$ cat src/rtl/gauge_servo_driver.sv
// Dashboard needle servo: maps (speed, gear) to a pulse width and slews it one STEP per 20 ms frame.
// Optional power-on sweep via GAUGE_SWEEP_EN; the default build tracks from the first frame.
`timescale 1ns/1ps
module gauge_servo_driver #(
  parameter int FRAME_TICKS = 200,
  parameter int MIN_W       = 5,
  parameter int MAX_W       = 25,
  parameter int STEP        = 1
) (
  input  logic       clk_100mhz,
  input  logic       rst_btn,
  input  logic       tick_10khz,
  input  logic [3:0] speed,
  input  logic [2:0] gear,
  output logic       servo_pwm,
  output logic [7:0] gauge_pos,
  output logic       settled
);
  localparam int              CW     = $clog2(FRAME_TICKS);
  localparam logic [CW-1:0]   LAST   = CW'(FRAME_TICKS - 1);
  localparam logic [7:0]      MIN_P  = 8'(MIN_W);
  localparam logic [7:0]      STEP_P = 8'(STEP);
`ifdef GAUGE_SWEEP_EN
  localparam logic [7:0]      MAX_P  = 8'(MAX_W);
  typedef enum logic [2:0] {S_HOLD, S_SLEW_UP, S_SLEW_DN, S_SWEEP_UP, S_SWEEP_DN} state_t;
`else
  typedef enum logic [2:0] {S_HOLD, S_SLEW_UP, S_SLEW_DN} state_t;
`endif

  state_t          r_state;
  logic [CW-1:0]   r_cnt;
  logic [7:0]      r_pos;
  logic            r_pwm;

  logic [3:0]      w_fs, w_s;
  logic [8:0]      w_prod, w_quot;
  logic [7:0]      w_target, w_goal, w_pos_nxt;
  logic [CW-1:0]   w_cnt_nxt;
  logic            w_bound;
  state_t          w_state_nxt;

  // Full-scale speed per gear; zero marks an invalid gear that parks the needle at MIN_W.
  always_comb begin
    case (gear)
      3'd1:    w_fs = 4'd3;
      3'd2:    w_fs = 4'd5;
      3'd3:    w_fs = 4'd7;
      3'd4:    w_fs = 4'd9;
      3'd5:    w_fs = 4'd11;
      default: w_fs = 4'd0;
    endcase
    w_s      = (speed > w_fs) ? w_fs : speed;
    w_prod   = 9'(w_s) * 9'(MAX_W - MIN_W);
    w_quot   = (w_fs == 4'd0) ? 9'd0 : w_prod / 9'(w_fs);
    w_target = MIN_P + w_quot[7:0];
  end

  always_comb begin
    w_bound = tick_10khz && (r_cnt == LAST);
    w_goal  = w_target;
`ifdef GAUGE_SWEEP_EN
    if (r_state == S_SWEEP_UP)      w_goal = MAX_P;
    else if (r_state == S_SWEEP_DN) w_goal = MIN_P;
`endif
    // Clamp each step to the goal so a reversal or small move never overshoots.
    w_pos_nxt = r_pos;
    if (w_bound) begin
      if (w_goal > r_pos)
        w_pos_nxt = (w_goal - r_pos > STEP_P) ? r_pos + STEP_P : w_goal;
      else if (w_goal < r_pos)
        w_pos_nxt = (r_pos - w_goal > STEP_P) ? r_pos - STEP_P : w_goal;
    end

    w_cnt_nxt = r_cnt;
    if (tick_10khz)
      w_cnt_nxt = (r_cnt == LAST) ? '0 : r_cnt + CW'(1);

    if (w_pos_nxt == w_goal)     w_state_nxt = S_HOLD;
    else if (w_goal > w_pos_nxt) w_state_nxt = S_SLEW_UP;
    else                         w_state_nxt = S_SLEW_DN;
`ifdef GAUGE_SWEEP_EN
    case (r_state)
      S_SWEEP_UP: w_state_nxt = (w_pos_nxt == MAX_P) ? S_SWEEP_DN : S_SWEEP_UP;
      S_SWEEP_DN: begin
        if (w_pos_nxt != MIN_P)         w_state_nxt = S_SWEEP_DN;
        else if (w_target == MIN_P)     w_state_nxt = S_HOLD;
        else                            w_state_nxt = S_SLEW_UP;
      end
      default: ;
    endcase
`endif
  end

  always_ff @(posedge clk_100mhz) begin
    if (rst_btn) begin
      r_cnt   <= '0;
      r_pos   <= MIN_P;
      r_pwm   <= 1'b0;
`ifdef GAUGE_SWEEP_EN
      r_state <= S_SWEEP_UP;
`else
      r_state <= S_HOLD;
`endif
    end else if (tick_10khz) begin
      r_cnt <= w_cnt_nxt;
      // Slot 0 of a new frame already uses the width chosen at the boundary.
      r_pwm <= (32'(w_cnt_nxt) < 32'(w_pos_nxt));
      if (w_bound) begin
        r_pos   <= w_pos_nxt;
        r_state <= w_state_nxt;
      end
    end
  end

  assign servo_pwm = r_pwm;
  assign gauge_pos = r_pos;
  assign settled   = (r_state == S_HOLD);
endmodule

$ cat config.mk
export PLATFORM = ihp-sg13g2
export DESIGN_NAME = gauge_servo_driver
export DESIGN_NICKNAME = d
export VERILOG_FILES = /design/src/rtl/gauge_servo_driver.sv
export SDC_FILE = /design/constraint.sdc
export NUM_CORES = 1
export LEC_CHECK = 0
export ABC_AREA = 1
export BUFFER_PORTS_ARGS = -buffer_cell sg13g2_buf_2
export CORE_ASPECT_RATIO = 0.6
export CORE_UTILIZATION = 55
export CTS_CLUSTER_SIZE = 6
export DETAILED_ROUTE_END_ITERATION = 7
export PLACE_DENSITY = 0.7
export SLEW_MARGIN = 0
export SYNTH_ARGS = -nofsm -noshare
export SYNTH_HDL_FRONTEND = slang
export SYNTH_SLANG_ARGS = --single-unit
$ cat constraint.sdc
create_clock -name clk_100mhz -period 6.05 [get_ports clk_100mhz]
set_clock_uncertainty 0.2 [all_clocks]
set_input_delay 0.9075 -clock clk_100mhz [delete_from_list [all_inputs] [get_ports clk_100mhz]]
set_output_delay 0.9075 -clock clk_100mhz [all_outputs]
set_load 0.005 [all_outputs]
==> results of run 1 <==
[area by class of cell]
type / count / area [um2] / share of cell area (%)
multi-input combinational: 385 / 3642 / 55.05
timing repair buffer: 177 / 1424 / 21.53
sequential: 19 / 930.8 / 14.07
inverter: 68 / 402.8 / 6.089
tie: 19 / 137.9 / 2.084
clock buffer: 5 / 72.58 / 1.097
clock inverter: 1 / 5.443 / 0.08228
[logic make-up (layout without fill, tap and decap cells)]
group           after synthesis  count (layout)
simple gates                310             310
buf+inv                      77             251
other cells                   1              19
xor+xnor                     24              24
flops                        19              19
compound gates               51              51
[cells in the final DEF, fill, tap and decap left out, types with 21 or more instances in the layout]
master	instances
a21oi_1	24
buf_1	145
buf_2	26
inv_1	59
nand2_1	86
nand2_2	71
nand3_1	45
nor2_1	55
xnor2_1	21
[worst max path at each step]
stage               startpoint    endpoint  cells past startpoint
floorplan              gear[2]  r_state[0]                     64
detailed placement     gear[2]  r_state[0]                     64
CTS                    gear[2]  r_state[0]                     64
finish                 gear[1]   servo_pwm                     65
global route           gear[1]   servo_pwm                     69
global placement       gear[1]  r_state[0]                     60
[worst max-delay path: cells and delay by family]
family / cells / cell delay [ns]
AND/OR/NAND/NOR: 36 / 2.87
XOR/XNOR: 3 / 0.46
AO/OA/AOI/OAI: 7 / 0.77
buffers and inverters: 19 / 1.40
[stage by stage]
| stage | worst slack (ns) | total power (W) | area [um2] | cells |
|---|---|---|---|---|
| after floorplan | 0.3874 | 0.0007941 | 5017 | 500 |
| after global placement | -0.1694 | 0.001015 | 5476 | 562 |
| after detailed placement | -0.2977 | 0.001030 | 5476 | 562 |
| after CTS | 0.0009623 | 0.001185 | 6145 | 638 |
| after global routing | -0.8906 | 0.001476 | 6615 | 674 |
| final | -0.4942 | 0.001373 | 6615 | 674 |
[sequential cells by signal, indices dropped and copies added, names as in the netlist]
name       cells
gauge_pos      8
r_state        2
servo_pwm      1
r_cnt          8
[power groups by stage]
stage	sequential [W]	combinational [W]	clock [W]
3_5_place_dp	0.000173	0.000858	0
4_1_cts	0.000171	0.000952	0.0000626
3_3_place_gp	0.000173	0.000842	0
6_report	0.000171	0.00114	0.0000615
2_1_floorplan	0.000172	0.000622	0
5_1_grt	0.000171	0.00124	0.0000668
[repair_timing]
item | CTS | global route
gates resized for setup | 22 | 44
endpoints found under the setup margin | 3 | 10
pin swaps | 34 | 46
cloned | 0 | 0
setup buffers | 70 | 50
[routing by layer]
layer   up-vias  share of wire [%]  track usage [%]
Metal1     1889                  -                -
Metal2     1708                 42            20.90
Metal3      213                 49            19.93
Metal4        8                8.3            1.122
Metal5        -               0.21                0
==> flow_summary.yaml, run 1 <==
run_status:
  status: "complete, but fails checks"
  violations: "negative setup slack"
power:
  p_leak_nw: 146.3
  p_comb_share_pct: 83.1
  p_int_w: 0.0006581
  swShare_pct: 52.07
  p_clk_share_pct: 4.5
  pwr-share-seq_pct: 12.4
  cellPowerDensity_nw_per_um2: 207.6
  vdd_drop_max_mv: 8.549
  p_sw_w: 0.0007152
job:
  maxCapViolations: 0
synthesis:
  synth_simple_gate_area_share_pct: 53.66
  syn_avg_cell_area_um2: 10.14
  yosysSeqAreaShare_pct: 19.05
  ys_warn_count: 1
  synth_most_common_cell: "nand2_1"
  synth.largest_area_cell: "dfrbpq_1"
  syn-instance-count: 482
  synthTopCellsByArea: "dfrbpq_1, nand2_1, nand2_2"
  synth-compound-area-share_pct: 10.25
  syn-cell-area_um2: 4886
  synth-xor-area-share_pct: 7.130
  synth_ff_type: "dfrbpq_1"
  synthMuxAreaShare_pct: 0
  synth_comb_area_leader: "simple AND/OR/NAND/NOR gates"
  synth.top_cells.by_count: "nand2_1, nor2_1, inv_1, nand2_2, nand3_1"
  ys_types: 31
  ys_ff_latch: 19
  synth_top_area_share_pct: 19.05
timing:
  worst_slew_pin_slew_ns: 0.6236
  fin_tns_setup_ns: -1.605
  fmax_mhz: 152.8
  maxSlewViolCount: 0
  setup_violations: 5
  drv_fanout: 0
  period_share_pct: 108.2
  maxSlewHeadroom_pct: 75.13
  fin_hold_ws_ns: 0.1145
  rsz0062_at_grt: "true"
  worst_slack_ns: -0.4942
  hold_violations: 0
  period_minus_slack_ns: 6.544
detailed_routing:
  ant_nets: 0
  wl_metal2_um: 5887
  dr.pass1.iters: 4
  wl_metal4_um: 1166
  wl_metal3_um: 6883
  routed_wl_um: 13970
  vias_per_cell: 5.665
  drt_iter0_drc: 344
  num_vias: 3818
  wl_per_cell_um: 20.72
  drc: 0
die:
  start_util_pct: 59.37
  dieArea_um2: 16920
  tap_cells: 0
  boundaryPins: 20
  num_rows: 18
  die_y_um: 108.0
  die-width_um: 156.7
  coreArea_um2: 8230
layout:
  n_fill_cell: 355
  utilization_pct: 80.38
  antenna_cells: 0
  drive_above_1_share_pct: 21.96
  synthToLayoutAreaGrowth_pct: 35.39
  layout.nets: 685
grt:
  grt_pass1_vias: 3539
  grt-ovfl-total: 0
  antenna_found_initial: 0
  grt_first_pass_wirelength_um: 20760
  grt_util_all_layers_pct: 10.47
  grt_max_degree: 9
clock_tree:
  insertion_delay_ns: 0.19
  cts.clk_slew.worst_paths_ns: 0.04
  htreeDepth: 2
  cts_buffers: 5
  root_buffer: "buf_4"
  postCtsHoldBufs: 0
  cts_buffer_depth: 2
  clkSinkCount: 19
  cts_tree: "built"
critical_path:
  r2r_cells: 23
  end_kind: "register"
  ff2ff_setup_slack_ns: 3.47
  timing.rr.start: "gauge_pos[1]"
  slowest_delay_ns: 0.24
  crit_path_start_kind: "primary input"
  reg2reg_to: "servo_pwm"
  critPathMaxFanout: 7
  criticalPathCategory: "in2reg"
  slowest_stage: "a221oi_1"
  worstPathRequired_ns: 5.92
  critical_path_arrival_ns: 6.41
  path_common_cell: "nand2_2"
place:
  gp_congestion: 0.4988
  dp_hpwl_um: 9107
  port_buffers: 19
min_path:
  hold_path.class: "reg2reg"
  hold_path.startpoint: "r_state[0]"
  min_path_cells: 2
  hold_end: "r_state[0]"
Power figures use the tool's default switching activity.
==> run 2: changes to the inputs <==
--- a/config.mk
+++ b/config.mk
@@ -7,12 +7,13 @@
 export LEC_CHECK = 0
 export ABC_AREA = 1
 export BUFFER_PORTS_ARGS = -buffer_cell sg13g2_buf_2
-export CORE_ASPECT_RATIO = 0.6
 export CORE_UTILIZATION = 55
 export CTS_CLUSTER_SIZE = 6
 export DETAILED_ROUTE_END_ITERATION = 7
+export HOLD_SLACK_MARGIN = 0.15
 export PLACE_DENSITY = 0.7
 export SLEW_MARGIN = 0
 export SYNTH_ARGS = -nofsm -noshare
 export SYNTH_HDL_FRONTEND = slang
 export SYNTH_SLANG_ARGS = --single-unit
+export TNS_END_PERCENT = 1
==> run 2 against run 1 <==
The flow still finishes with violations (negative setup slack). Non-clock buffer count down 82. Maximum frequency is 6.4% higher. Largest cell class unchanged. Wire length down 25%. Via count decreased by 16%. Final cell count down 12%. Total power decreased by 13%. Highest routed layer unchanged. Critical path depth did not move.
==> flow_summary.yaml, run 2 (synthesized netlist as in run 1, its figures left out) <==
grt:
  antenna_found_initial: 0
  grt_util_all_layers_pct: 8.168
  grt-busiest-layer: "Metal2"
  grt-ovfl-total: 0
  metal4_usage_pct: 0
  grt_max_degree: 9
  grt_pass1_vias: 2894
  use_metal2_pct: 20.22
  grt_first_pass_wirelength_um: 15970
  use_metal3_pct: 13.24
clock_tree:
  cts_buffers: 5
  root_buffer: "buf_4"
  cts_buffer_depth: 2
  cts.clk_slew.worst_paths_ns: 0.05
  cts_tree: "built"
  clkSinkCount: 19
  insertion_delay_ns: 0.19
  htreeDepth: 2
timing:
  setup_violations: 2
  period_share_pct: 101.7
  maxSlewHeadroom_pct: 77.98
  worst_slack_ns: -0.1003
  drv_fanout: 0
  worst_slew_pin_slew_ns: 0.5522
  maxSlewViolCount: 0
  period_minus_slack_ns: 6.150
  rsz0062_at_grt: "true"
  fmax_mhz: 162.6
  hold_violations: 0
place:
  port_buffers: 19
  gp_congestion: 0.4921
  dp_hpwl_um: 8187
  dpl.cell_count: 546
  placed_cell_area_um2: 5358
power:
  power.total_w: 0.001194
  cellPowerDensity_nw_per_um2: 200.8
  p_leak_nw: 175.7
  vdd_drop_max_mv: 5.164
critical_path:
  crit_path_start_kind: "primary input"
  worstPathRequired_ns: 5.92
  criticalPathCategory: "in2reg"
  slowest_stage: "nand3_1"
  end_kind: "register"
  critical_path_arrival_ns: 6.02
  slowest_delay_ns: 0.16
  path_common_cell: "nand2_2"
  critPathMaxFanout: 7
layout:
  layout_common_cells: "nand2_1, buf_1, nand2_2, inv_1, nor2_1"
  design_area_um2: 5944
  drive_above_1_share_pct: 20.95
  synthToLayoutAreaGrowth_pct: 21.65
  instances_no_fill: 592
  layout.nets: 603
  antenna_cells: 0
  final_common_cell: "nand2_1"
die:
  dieArea_um2: 16710
  die-width_um: 129.3
  coreArea_um2: 8491
  num_rows: 24
  die_y_um: 129.3
  start_util_pct: 57.54
  tap_cells: 0
  boundaryPins: 20
detailed_routing:
  drc: 0
  wl_metal2_um: 5633
  ant_nets: 0
  num_vias: 3205
  wl_metal4_um: 472
  wl_per_cell_um: 17.79
  dr.pass1.iters: 4
  drt_iter0_drc: 135
  wl_metal3_um: 4406
  routed_wl_um: 10530
  vias_per_cell: 5.414
run_status:
  status: "complete, but fails checks"
  violations: "negative setup slack"
job:
  maxCapViolations: 0
min_path:
  hold_path.class: "reg2reg"
## run 2: cell types whose count changed in the layout (fill, tap and decap cells not counted), sizes merged
cell         before  now
dlygate4sd3       0    2
buf             182   98
## run 2: timing repair
action                                  in CTS  in global routing
endpoints found under the setup margin       3                  9
gates resized for setup                      0                 41
pin swaps                                    1                 30
hold buffers                                 2                  0
setup buffers                                4                 34
hold endpoints to repair                     2                  0
cloned                                       0                  0
## run 2: per-layer routing
| layer | vias up | share of wire [%] |
|---|---|---|
| Metal5 | - | 0.21 |
| Metal1 | 1725 | - |
| Metal2 | 1385 | 53 |
| Metal4 | 3 | 4.5 |
| Metal3 | 92 | 42 |
## run 2: final cells by class
| class | count | area (um2) |
|---|---|---|
| tie | 19 | 137.9 |
| timing repair buffer | 95 | 809.2 |
| inverter | 68 | 399.2 |
| multi-input combinational | 385 | 3589 |
| sequential | 19 | 930.8 |
| clock inverter | 1 | 5.443 |
| fill | 518 | 2547 |
| clock buffer | 5 | 72.58 |
## run 2: report_power, final
part	internal, W	switching [W]
combinational	0.000391	0.000572
clock	0.0000309	0.0000293
sequential	0.000170	0.000000697
total	0.000591	0.000602
## run 2: per-stage QoR
stage | hold WS, ns | setup TNS (ns) | util (%) | setup slack, ns
after CTS | 0.1688 | 0 | 64.91 | 0.008799
after global placement | 0.09863 | -0.2628 | 63.10 | -0.1106
final | 0.1649 | -0.1087 | 70.00 | -0.1003
after floorplan | 0.08226 | 0 | - | 0.3874
after detailed placement | 0.1060 | -0.8782 | 63.10 | -0.3307
after global routing | 0.1750 | -1.667 | 70.00 | -0.5845
## run 2: worst max-delay path: cells and delay by family
kind,cells,cell delay [ns]
compound gates,4,0.38
buf+inv,17,1.24
simple gates,41,3.16
xor+xnor,3,0.34
## run 2: path summary, 6_finish.rpt
check	from	to	slack (ns)	cells past startpoint
min reg2reg	r_cnt[0]	r_cnt[0]	0.16	2
max reg2reg	gauge_pos[3]	r_state[0]	3.66	21
min	r_cnt[0]	r_cnt[0]	0.16	2
max	gear[1]	r_state[0]	-0.10	65
==> run 3: changes to the inputs <==
--- a/config.mk
+++ b/config.mk
@@ -11,6 +11,7 @@
 export CTS_CLUSTER_SIZE = 6
 export DETAILED_ROUTE_END_ITERATION = 7
 export HOLD_SLACK_MARGIN = 0.15
+export MAX_ROUTING_LAYER = Metal4
 export PLACE_DENSITY = 0.7
 export SLEW_MARGIN = 0
 export SYNTH_ARGS = -nofsm -noshare
==> run 3 against run 2 <==
Register-to-register slack hardly changed. Critical path type unchanged. Die area did not move. Clock power is essentially flat. Utilization is essentially flat. Setup slack better by 0.0047 ns. Clock-buffer cell count unchanged. Design area about the same. Worst hold slack gained 0.00063 ns. Sequential share of layout area about the same. Total power barely moved. The flow still finishes with violations (negative setup slack). First-iteration DRC count decreased by 3.0%. Combinational power barely moved.
==> flow_summary.yaml, run 3 (synthesized netlist as in run 1, its figures left out) <==
timing:
  maxSlewViolCount: 0
  period_minus_slack_ns: 6.146
  rsz0062_at_grt: "true"
  setup_violations: 2
  maxSlewHeadroom_pct: 77.48
  worst_slew_pin_slew_ns: 0.5647
  fmax_mhz: 162.7
  drv_fanout: 0
  hold_violations: 0
  fin_hold_ws_ns: 0.1655
  period_share_pct: 101.6
  worst_slack_ns: -0.09554
critical_path:
  path_common_cell: "nand2_2"
  ff2ff_setup_slack_ns: 3.67
  criticalPathCategory: "in2reg"
  end_kind: "register"
  crit_path_start_kind: "primary input"
  worstPathRequired_ns: 5.92
  slowest_stage: "nand3_1"
  critPathMaxFanout: 7
  slowest_delay_ns: 0.16
  critical_path_arrival_ns: 6.01
die:
  tap_cells: 0
  coreArea_um2: 8491
  die-width_um: 129.3
  boundaryPins: 20
  start_util_pct: 57.54
  dieArea_um2: 16710
  num_rows: 24
  die_y_um: 129.3
job:
  maxCapViolations: 0
clock_tree:
  cts_buffer_depth: 2
  insertion_delay_ns: 0.19
  cts_buffers: 5
  root_buffer: "buf_4"
  cts.clk_slew.worst_paths_ns: 0.05
  cts_tree: "built"
  htreeDepth: 2
  clkSinkCount: 19
detailed_routing:
  wl_metal4_um: 495
  num_vias: 3218
  wl_metal3_um: 4457
  wl_metal2_um: 5547
  drt_iter0_drc: 131
  routed_wl_um: 10500
  vias_per_cell: 5.436
  ant_nets: 0
  dr.pass1.iters: 4
  wl_per_cell_um: 17.74
  drc: 0
min_path:
  hold_path.class: "reg2reg"
layout:
  synthToLayoutAreaGrowth_pct: 21.72
  design_area_um2: 5948
  drive_above_1_share_pct: 21.11
  layout_common_cells: "nand2_1, buf_1, nand2_2, inv_1, nor2_1"
  layout.nets: 603
  final_common_cell: "nand2_1"
  antenna_cells: 0
grt:
  grt-ovfl-total: 0
  grt_first_pass_wirelength_um: 16040
  grt_util_all_layers_pct: 11.37
  grt_max_degree: 9
  antenna_found_initial: 0
  grt_pass1_vias: 2902
power:
  p_int_w: 0.0005913
  p_leak_nw: 175.9
  power.total_w: 0.001193
  p_comb_share_pct: 80.6
  pwr-share-seq_pct: 14.3
  vdd_drop_max_mv: 5.188
  swShare_pct: 50.40
  p_clk_share_pct: 5.1
  p_sw_w: 0.0006010
  cellPowerDensity_nw_per_um2: 200.5
place:
  dp_hpwl_um: 8187
  placed_cell_area_um2: 5358
  port_buffers: 19
  post-place-ws_ns: -0.3307
  gp_congestion: 0.6059
run_status:
  violations: "negative setup slack"
  status: "complete, but fails checks"
## run 3: layout make-up
type | instances | area [um2]
Multi-Input combinational cell | 385 | 3593
Fill cell | 517 | 2544
Sequential cell | 19 | 930.8
Timing Repair Buffer | 95 | 809.2
Inverter | 68 | 399.2
Tie cell | 19 | 137.9
Clock buffer | 5 | 72.58
Clock inverter | 1 | 5.443
## run 3: per-layer routing
| layer | track usage, % | share of wire [%] |
|---|---|---|
| Metal2 | 20.33 | 53 |
| Metal5 | - | 0 |
| Metal4 | 0 | 4.7 |
| Metal3 | 13.22 | 42 |
## run 3: what timing repair did
action	4_1_cts	5_1_grt
hold endpoints to repair	2	0
gates resized for setup	0	42
setup endpoints to repair	3	9
cloned	0	0
hold buffers	2	0
pin swaps	1	30
setup buffers	4	34
## run 3: through the flow
step                      setup TNS, ns  std cells  util, %
after detailed placement        -0.8782        546    63.10
after global routing             -1.695        592    70.04
final                           -0.1075        592    70.04
after floorplan                       0        500        -
after global placement          -0.2628        546    63.10
after CTS                             0        558    64.91
## run 3: power groups by stage
stage                     clock [W]  combinational (W)  sequential [W]
after floorplan                   0           0.000622        0.000172
after CTS                 0.0000622           0.000823        0.000170
final                     0.0000603           0.000962        0.000170
after detailed placement          0           0.000809        0.000173
after global placement            0           0.000793        0.000172
after global routing      0.0000662            0.00106        0.000170
## run 3: worst paths after layout
check | start | to | cells after the start
worst max-delay path | gear[1] | r_state[0] | 64
worst min-delay path | r_cnt[0] | r_cnt[0] | 2
worst max register to register | gauge_pos[3] | r_state[0] | 21
worst min register to register | r_cnt[0] | r_cnt[0] | 2
## run 3: worst max-delay path: cells and delay by family
kind / cells / cell delay (ns)
compound gates: 4 / 0.40
buf+inv: 15 / 1.04
xor+xnor: 3 / 0.34
simple gates: 42 / 3.34
